==> src/rtl/mem_array_nand.sv <==
// Word-level storage array: DEPTH x DATA_WIDTH, registered read with valid flag,
// per-bit write masking and a sequenced bulk-clear sweep.
module mem_array_nand #(
  parameter int unsigned DATA_WIDTH = 8,
  parameter int unsigned ADDR_WIDTH = 4
) (
  input  logic                  clk,
  input  logic                  rst_n,
  input  logic                  sel,
  input  logic                  r_w,
  input  logic [ADDR_WIDTH-1:0] addr,
  input  logic [DATA_WIDTH-1:0] din,
  input  logic [DATA_WIDTH-1:0] wmask,
  input  logic                  clr,
  output logic                  busy,
  output logic [DATA_WIDTH-1:0] dout,
  output logic                  dout_valid,
  output logic                  err
);

  localparam int unsigned Depth = 2 ** ADDR_WIDTH;

  typedef enum logic [0:0] {StIdle, StClear} state_e;

  state_e                  state_q;
  logic [ADDR_WIDTH-1:0]   cnt_q;
  logic [DATA_WIDTH-1:0]   mem_q [Depth];

  always_ff @(posedge clk or negedge rst_n) begin
    if (!rst_n) begin
      for (int i = 0; i < Depth; i++) begin
        mem_q[i] <= '0;
      end
      state_q    <= StIdle;
      cnt_q      <= '0;
      busy       <= 1'b0;
      dout       <= '0;
      dout_valid <= 1'b0;
      err        <= 1'b0;
    end else begin
      // Result flags are single-cycle pulses; dout is zero unless qualified.
      dout       <= '0;
      dout_valid <= 1'b0;
      err        <= 1'b0;
      case (state_q)
        StIdle: begin
          if (clr) begin
            state_q <= StClear;
            busy    <= 1'b1;
            cnt_q   <= '0;
            err     <= sel;
          end else if (sel) begin
            if (r_w) begin
              mem_q[addr] <= (mem_q[addr] & ~wmask) | (din & wmask);
            end else begin
              dout       <= mem_q[addr];
              dout_valid <= 1'b1;
            end
          end
        end
        StClear: begin
          mem_q[cnt_q] <= '0;
          cnt_q        <= cnt_q + ADDR_WIDTH'(1);
          err          <= sel;
          // Counter wrap from the last word ends the sweep; clr is ignored here.
          if (cnt_q == ADDR_WIDTH'(Depth - 1)) begin
            state_q <= StIdle;
            busy    <= 1'b0;
          end
        end
        default: begin
          state_q <= StIdle;
          busy    <= 1'b0;
        end
      endcase
    end
  end

endmodule

==> config.mk <==
export PLATFORM = asap7
export DESIGN_NAME = mem_array_nand
export DESIGN_NICKNAME = d
export VERILOG_FILES = /design/src/rtl/mem_array_nand.sv
export SDC_FILE = /design/constraint.sdc
export NUM_CORES = 1
export LEC_CHECK = 0
export ABC_AREA = 1
export BUFFER_PORTS_ARGS = -buffer_cell BUFx2_ASAP7_75t_R
export CAP_MARGIN = 15
export CORE_ASPECT_RATIO = 0.5
export CORE_MARGIN = 0.5
export CORE_UTILIZATION = 55
export CORNER = TC
export DETAILED_ROUTE_END_ITERATION = 6
export GPL_ROUTABILITY_DRIVEN = 0
export PLACE_DENSITY = 0.7
export SETUP_SLACK_MARGIN = 10.0
export SLEW_MARGIN = 20
export SYNTH_ARGS = -nofsm -noshare
export SYNTH_HDL_FRONTEND = slang
export SYNTH_SLANG_ARGS = --single-unit
export TNS_END_PERCENT = 5
==> constraint.sdc <==
# times in ps, capacitances in fF
create_clock -name clk -period 470 [get_ports clk]
set_clock_uncertainty 15 [all_clocks]
set_input_delay 94 -clock clk [delete_from_list [all_inputs] [get_ports clk]]
set_output_delay 94 -clock clk [all_outputs]
set_load 2 [all_outputs]
==> results of run 1 <==
==> state kept, by name, indices dropped and copies added (netlist names) <==
| signal | flops |
|---|---|
| busy | 1 |
| cnt_q | 4 |
| dout | 8 |
| dout_valid | 1 |
| err | 1 |
| mem_q | 128 |
| state_q | 1 |
==> critical path, cell delays in order <==
cell,delay [ps]
BUFx3,19
BUFx24,31
NAND2x1,98
NOR2x1,28
AO21x1,46
OA21x2,35
OAI21x1,8
==> cell usage after synthesis, drive strengths merged <==
cell	n
AND2	22
AND3	10
AND4	3
AO21	9
AO32	1
AOI21	41
BUF	69
DFFASRHQN	144
INV	101
NAND2	52
NOR2	164
OA21	63
OAI21	224
OR3	89
TIEHI	1
==> layer usage <==
layer,GRT usage,vias to the layer above
M1,-,3434
M2,0.369,5548
M3,0.263,789
M4,0.0406,73
M5,0.0298,0
M6,0,0
M7,0,-
==> cell families (layout without fill, tap and decap cells) <==
logic type	count (synthesis)	after routing	synth area share
buffers and inverters	170	196	0.0870
AND/OR/NAND/NOR	340	340	0.222
other	1	144	0.000326
flip-flops	144	144	0.406
AO/OA/AOI/OAI	338	338	0.285
==> layout make-up <==
class | count | area (sq um) | share of cell area
tie cells | 144 | 6.30 | 0.0422
repair buffers | 65 | 6.56 | 0.0440
clock buffers | 27 | 6.74 | 0.0451
inverters | 101 | 4.48 | 0.0300
flip-flops and latches | 144 | 54.6 | 0.366
clock inverters | 3 | 0.233 | 0.00156
well taps | 80 | 2.33 | 0.0156
multi-input cells | 678 | 68.0 | 0.456
==> report_power, final <==
part | internal, uW | total (uW) | switching (uW)
sequential | 328 | 393 | 65.0
combinational | 177 | 496 | 319
clock | 298 | 459 | 161
total | 803 | 1350 | 545
==> stage by stage <==
step           instance area [sq um]  utilization  hold slack (ps)  instances  total power [uW]
3_5_place_dp                     142        0.596             54.1       1211               885
4_1_cts                          149        0.625             5.69       1241              1340
6_report                         149        0.627             6.15       1242              1350
5_1_grt                          149        0.627             4.72       1242              1390
3_3_place_gp                     142        0.596             53.6       1211               882
2_1_floorplan                    141            -             52.1       1136               819
==> worst paths after layout <==
kind                            from        end  cells after the start  slack (ps)
setup / recovery             addr[0]  mem_q[51]                      7          76
hold / removal                 rst_n  mem_q[80]                      1           6
setup reg to reg             state_q   mem_q[0]                      5         129
hold reg to reg            mem_q[58]  mem_q[58]                      3          54
max in group asynchronous      rst_n  mem_q[21]                      3         284
min in group clk                 sel        err                      3          26
==> impl_metrics.ini, run 1 <==
[run_status]
outcome = finished, final reports clean

[synthesis]
synth-seq-area-share = 0.406
netlist-cell-type-count = 22
netlist.area_leader.share = 0.406
yosys.area.top_type = DFFASRHQNx1
synthTopCellsByArea = DFFASRHQNx1 (41%), OAI21x1 (19%), NOR2x1 (11%)
syn_inst = 993
synth-warning-count = 1
syn_area_per_cell_sq_um = 0.135
synthesis.area_sq_um = 134
synth-seq-cells = 144

[clock_network]
clock-sinks = 144
clockBufferDepth = 2
numCtsBuffers = 17
clk_pin_slew_worst_paths_ps = 12
cts-root-buf = BUFx8
cts-htree-levels = 4
cts_tree = done
cts_setup_buffers = 0
cts_resized = 0
holdBufCountCts = 0
clk_latency_ps = 81

[sta]
slew_headroom = 0.322
drv_slew = 0
setup_viol_count_final = 0
rsz0062_at_grt = no
worstMarginPinSlew_ps = 217
period_needed_ps = 394
setup_tns_ps = 0
finalCritPeriodShare = 0.839
setup_slack_ps = 75.7
finalHoldViolations = 0
max_clock_freq_mhz = 2540

[global_route]
grt_pass1_wl_mm = 4.83
track_usage = 0.142
gr-total-overflow = 0
grt_pass1_vias = 8574
grt_max_degree = 125

[power_and_ir_drop]
vdd_ir_drop_max_uv = 8920
power.static_leakage_uw = 0.116
power_density_nw_per_um2 = 9030

[routing]
drt_first_pass_iters = 4
wl_m2_mm = 1.16
dr_wl_m3_mm = 1.48
viasPerCell = 7.93
vias = 9844
drtIter0Drc = 244
wl_m4_microns = 447
drc = 0
wl_mm = 3.14
wl_per_cell_microns = 2.53
ant_nets = 0
highest-signal-layer = M5

[layout]
diodes = 0
fin_nets = 1176
drive_gt1_frac = 0.157
final_cell_mix = OAI21x1 (224), NOR2x1 (164), DFFASRHQNx1 (144), TIEHIx1 (144), INVx1 (99)
fillers = 1298
syn2layout_area_growth_pct = 11.1
layout_commonest_cell = OAI21x1

[floorplan]
initial_utilization = 0.565
num_rows = 40
dieWidth_microns = 23.1
core_area_sq_um = 238
die_area_sq_um = 278
fp.dieH_microns = 12.1
top_level_ports = 36

[worst_setup_path]
cp_data_arrival_time_ps = 427
cp_data_required_time_ps = 503
start_kind = primary input
critPathMaxFanout = 67
worstSetupPathType = in2reg
critPathCaptureType = flop

[hold_path]
hold_path.class = in2async

[place]
dp_slack_ps = 60.8
io_buffers = 35
dp_hpwl_mm = 2.14

[job]
drv_cap = 0
Note: power is estimated with default switching activity, not from simulation.
==> run 2, diff against run 1 <==
==> constraint.sdc (replaced) <==
# times in ps, capacitances in fF
create_clock -name clk -period 410 [get_ports clk]
set_clock_uncertainty 15 [all_clocks]
set_input_delay 82 -clock clk [delete_from_list [all_inputs] [get_ports clk]]
set_output_delay 82 -clock clk [all_outputs]
set_load 2 [all_outputs]
==> impl_metrics.ini, run 2 (synthesized netlist as in run 1, its figures left out) <==
[routing]
dr_wl_m3_mm = 1.52
drc = 0
vias = 9772
wl_m4_microns = 436
drt_first_pass_iters = 4
wl_m2_mm = 1.14
wl_per_cell_microns = 2.53
drtIter0Drc = 251
wl_mm = 3.15
viasPerCell = 7.84
ant_nets = 0

[sta]
finalHoldViolations = 1
holdWs_ps = -0.00597
worstMarginPinSlew_ps = 169
finalCritPeriodShare = 0.829
period_needed_ps = 340
max_clock_freq_mhz = 2940
setup_tns_ps = 0
setup_viol_count_final = 0
rsz0062_at_grt = no
slew_headroom = 0.471
drv_slew = 0

[clock_network]
cts_setup_buffers = 0
clk_pin_slew_worst_paths_ps = 12
cts-htree-levels = 4
holdBufCountCts = 0
clk_latency_ps = 82
clock-sinks = 144
cts_resized = 0
clockBufferDepth = 2
cts-root-buf = BUFx8
numCtsBuffers = 17
cts_tree = done

[floorplan]
top_level_ports = 36
die_area_sq_um = 278
initial_utilization = 0.565
fp.dieH_microns = 12.1
dieWidth_microns = 23.1
core_area_sq_um = 238
num_rows = 40

[run_status]
outcome = finished with violations
violations = hold timing

[worst_setup_path]
crit_path_max_incr_delay_ps = 62
cp_data_required_time_ps = 449
start_kind = flop
critPathCaptureType = flop
worstSetupPathType = reg2reg
slowest_stage = DFFASRHQNx1
timing.rr.start = state_q
crit_path_start = state_q
cp_cell_sequence = INVx1, NOR2x1, AND4x1, INVx1, OAI21x1
cpMostUsedCell = INVx1
critPathMaxFanout = 17
cp_data_arrival_time_ps = 378

[power_and_ir_drop]
p_sw_uw = 637
p_sw_frac = 0.408
power_frac_seq = 0.289
p_clk_frac = 0.341
power.static_leakage_uw = 0.116
p_int_uw = 924
vdd_ir_drop_max_uv = 7760
power_density_nw_per_um2 = 10400
combPwrFrac = 0.370

[global_route]
track_usage = 0.143
grt_max_degree = 68
gr-total-overflow = 0
grt_pass1_vias = 8628
grt_pass1_wl_mm = 4.86

[layout]
postLayoutCoreUtil = 0.628
diodes = 0
drive_gt1_frac = 0.160
final_cell_area_sq_um = 149
largest_reg_flops = 128
syn2layout_area_growth_pct = 11.2
layout_commonest_cell = OAI21x1
final_cell_mix = OAI21x1 (224), NOR2x1 (164), DFFASRHQNx1 (144), TIEHIx1 (144), INVx1 (99)
fin_nets = 1179
reg_top3 = mem_q (128), dout (8), cnt_q (4)
top_register = mem_q

[hold_path]
hold_path.class = in2async

[job]
drv_cap = 0

[place]
dp_hpwl_mm = 2.17
dpl-instance-area_sq_um = 142
io_buffers = 35
-- run 2: cell types whose count changed in the layout (fill, tap and decap cells not counted), sizes merged --
cell | before | now
INV | 104 | 108
-- run 2: cell type report --
type	instances	area (sq um)
multi-input cells	678	68.0
inverters	101	4.48
repair buffers	68	6.59
clock inverters	7	0.569
flip-flops and latches	144	54.6
fillers	1274	88.5
clock buffers	24	6.52
well taps	80	2.33
tie cells	144	6.30
-- run 2: critical path, delay by kind of cell, from the launching register on --
kind | cells | cell delay [ps]
AO/OA/AOI/OAI | 1 | 26
flip-flops | 1 | 62
buffers and inverters | 2 | 117
AND/OR/NAND/NOR | 2 | 88
-- run 2: worst paths after layout --
kind                       slack [ps]          to  cells past startpoint
setup / recovery                   70    mem_q[5]                      5
hold / removal                 -0.006  mem_q[112]                      1
setup reg to reg                   70    mem_q[5]                      5
hold reg to reg                    54   mem_q[67]                      3
max in group asynchronous         246   mem_q[10]                      2
min in group clk                   15         err                      3
-- run 2: through the flow --
step | instances | worst slack, ps | total power, uW
floorplan | 1136 | 71.8 | 939
global placement | 1215 | 18.1 | 1020
detailed placement | 1215 | 16.1 | 1020
CTS | 1246 | 78.9 | 1550
global route | 1246 | 65.1 | 1600
finish | 1246 | 70.1 | 1560
-- run 2: layer usage --
metal,track usage,up-vias,part of all wire
M5,0.0289,0,0.020
M7,0,-,0
M6,0,0,0
M4,0.0440,87,0.14
M2,0.361,5502,0.36
M1,-,3441,-
M3,0.272,742,0.48
-- run 2: power groups by stage --
stage               Combinational (uW)  Clock, uW  Sequential [uW]
detailed placement                 571          0              454
finish                             577        532              452
floorplan                          504          0              435
global placement                   566          0              455
global route                       598        549              456
CTS                                572        533              450
==> run 3, diff against run 2 <==
--- a/config.mk
+++ b/config.mk
@@ -5,7 +5,7 @@
 export SDC_FILE = /design/constraint.sdc
 export NUM_CORES = 1
 export LEC_CHECK = 0
-export ABC_AREA = 1
+export ABC_AREA = 0
 export BUFFER_PORTS_ARGS = -buffer_cell BUFx2_ASAP7_75t_R
 export CAP_MARGIN = 15
 export CORE_ASPECT_RATIO = 0.5
@@ -14,7 +14,7 @@
 export CORNER = TC
 export DETAILED_ROUTE_END_ITERATION = 6
 export GPL_ROUTABILITY_DRIVEN = 0
-export PLACE_DENSITY = 0.7
+export PLACE_DENSITY = 0.73
 export SETUP_SLACK_MARGIN = 10.0
 export SLEW_MARGIN = 20
 export SYNTH_ARGS = -nofsm -noshare
==> constraint.sdc (replaced) <==
# times in ps, capacitances in fF
create_clock -name clk -period 292 [get_ports clk]
set_clock_uncertainty 15 [all_clocks]
set_input_delay 58.4 -clock clk [delete_from_list [all_inputs] [get_ports clk]]
set_output_delay 58.4 -clock clk [all_outputs]
set_load 2 [all_outputs]
==> impl_metrics.ini, run 3 <==
[run_status]
outcome = finished, final reports clean

[synthesis]
synth_flop_cell = DFFASRHQNx1
synthTopCellsByArea = DFFASRHQNx1 (42%), AO31x2 (11%), AND3x1 (9.5%)
netlist-cell-type-count = 30
synth_commonest_cells = INVx1 (158), DFFASRHQNx1 (144), AND3x1 (142), AO21x1 (91), NAND2x1 (66)
yosys.area.top_type = DFFASRHQNx1
netlist.area_leader.share = 0.417
async_reset_ff_frac = 1.00
synthesis.area_sq_um = 131
synth-warning-count = 1
synth-seq-cells = 144
syn_inst = 917
syn_area_per_cell_sq_um = 0.143
synth-seq-area-share = 0.417
yosysMostFrequentCell = INVx1

[floorplan]
dieWidth_microns = 22.8
die_area_sq_um = 272
num_rows = 40
core_area_sq_um = 235
initial_utilization = 0.557
top_level_ports = 36
fp.dieH_microns = 11.9

[layout]
syn2layout_area_growth_pct = 15.0
diodes = 0
layout_commonest_cell = INVx1
final_cell_area_sq_um = 151
final_cell_mix = INVx1 (158), DFFASRHQNx1 (144), TIEHIx1 (144)
top_register = mem_q
largest_reg_flops = 128
reg_top3 = mem_q (128), dout (8), cnt_q (4)
fin_nets = 1149
drive_gt1_frac = 0.304

[worst_setup_path]
cp_data_required_time_ps = 335
critPathMaxFanout = 8
critPathCaptureType = flop
worstSetupPathType = reg2reg
start_kind = flop
cp_data_arrival_time_ps = 324

[sta]
setup_slack_ps = 10.9
setup_viol_count_final = 0
max_clock_freq_mhz = 3560
finalCritPeriodShare = 0.963
worstMarginPinSlew_ps = 121
finalHoldViolations = 0
period_needed_ps = 281
slew_headroom = 0.622
rsz0062_at_grt = yes
drv_slew = 0
holdWs_ps = 6.88
setup_tns_ps = 0

[routing]
vias = 9864
drc = 0
ant_nets = 0
viasPerCell = 8.11
wl_per_cell_microns = 2.65
drtIter0Drc = 295
drt_first_pass_iters = 4
wl_mm = 3.22

[place]
dp_hpwl_mm = 2.21
dp_slack_ps = -34.0
io_buffers = 35
dpl-instance-area_sq_um = 143

[power_and_ir_drop]
vdd_ir_drop_max_uv = 7540
p_total_uw = 1580
power.static_leakage_uw = 0.119
power_density_nw_per_um2 = 10500

[clock_network]
clk_latency_ps = 81
numCtsBuffers = 17
cts-htree-levels = 4
clock-sinks = 144
cts_setup_buffers = 0
cts_tree = done
clockBufferDepth = 2
cts-root-buf = BUFx8
clk_pin_slew_worst_paths_ps = 13

[global_route]
grt_max_degree = 49
grt_pass1_vias = 8531
grt_pass1_wl_mm = 4.79
track_usage = 0.146
gr-total-overflow = 0

[hold_path]
hold_path.class = in2reg

[job]
drv_cap = 0
-- run 3: area by class of cell --
cell class | instances | area (sq um)
clock buffers | 25 | 6.56
clock inverters | 7 | 0.569
fillers | 1209 | 84.4
inverters | 159 | 6.97
multi-input cells | 560 | 63.6
flip-flops and latches | 144 | 54.6
well taps | 80 | 2.33
tie cells | 144 | 6.30
repair buffers | 98 | 9.74
-- run 3: logic make-up (layout without fill, tap and decap cells) --
kind of cell	count (synthesis)	count (layout)	share of synthesized area
and+or+nand+nor	310	310	0.220
AOI/OAI and AO/OA	248	248	0.260
buffers and inverters	212	289	0.101
DFF	144	144	0.417
xor gates and xnor gates	2	2	0.00245
other	1	144	0.000334
-- run 3: what timing repair did --
action,in CTS,in global routing
endpoints found under the setup margin,0,15
gates resized for setup,0,1
hold buffers,5,0
hold endpoints to repair,32,0
-- run 3: through the flow --
step           instances  utilization
2_1_floorplan       1060            -
3_3_place_gp        1180        0.609
3_5_place_dp        1180        0.609
4_1_cts             1217        0.641
5_1_grt             1217        0.641
6_report            1217        0.641
-- run 3: power breakdown --
group / switching (uW) / total, uW / leakage, uW / internal (uW)
logic: 245 / 410 / 0.0881 / 165
registers: 24.4 / 421 / 0.0205 / 396
clock network: 268 / 745 / 0.0108 / 476
total: 537 / 1580 / 0.119 / 1040
-- run 3: critical path, stage by stage (launching register included) --
cell and delay (ps):
DFFASRHQNx1 73, INVx1 29, OR3x1 32, OR3x1 49
AND3x1 35, AO31x2 25
-- run 3: layer usage --
metal	up-vias	wire, microns	global-route usage
M6	0	0	0
M7	-	0	0
M4	91	516	0.0423
M1	3384	-	-
M3	945	1540	0.291
M5	0	57	0.0278
M2	5444	1110	0.356
-- run 3: path summary, 6_finish.rpt --
check	slack, ps	to	start	cells past startpoint
setup / recovery	11	mem_q[19]	cnt_q[1]	5
max in group asynchronous	158	cnt_q[3]	rst_n	5
setup reg to reg	11	mem_q[19]	cnt_q[1]	5
hold reg to reg	55	busy	busy	2
hold / removal	7	busy	clr	3
min in group asynchronous	16	mem_q[99]	rst_n	4
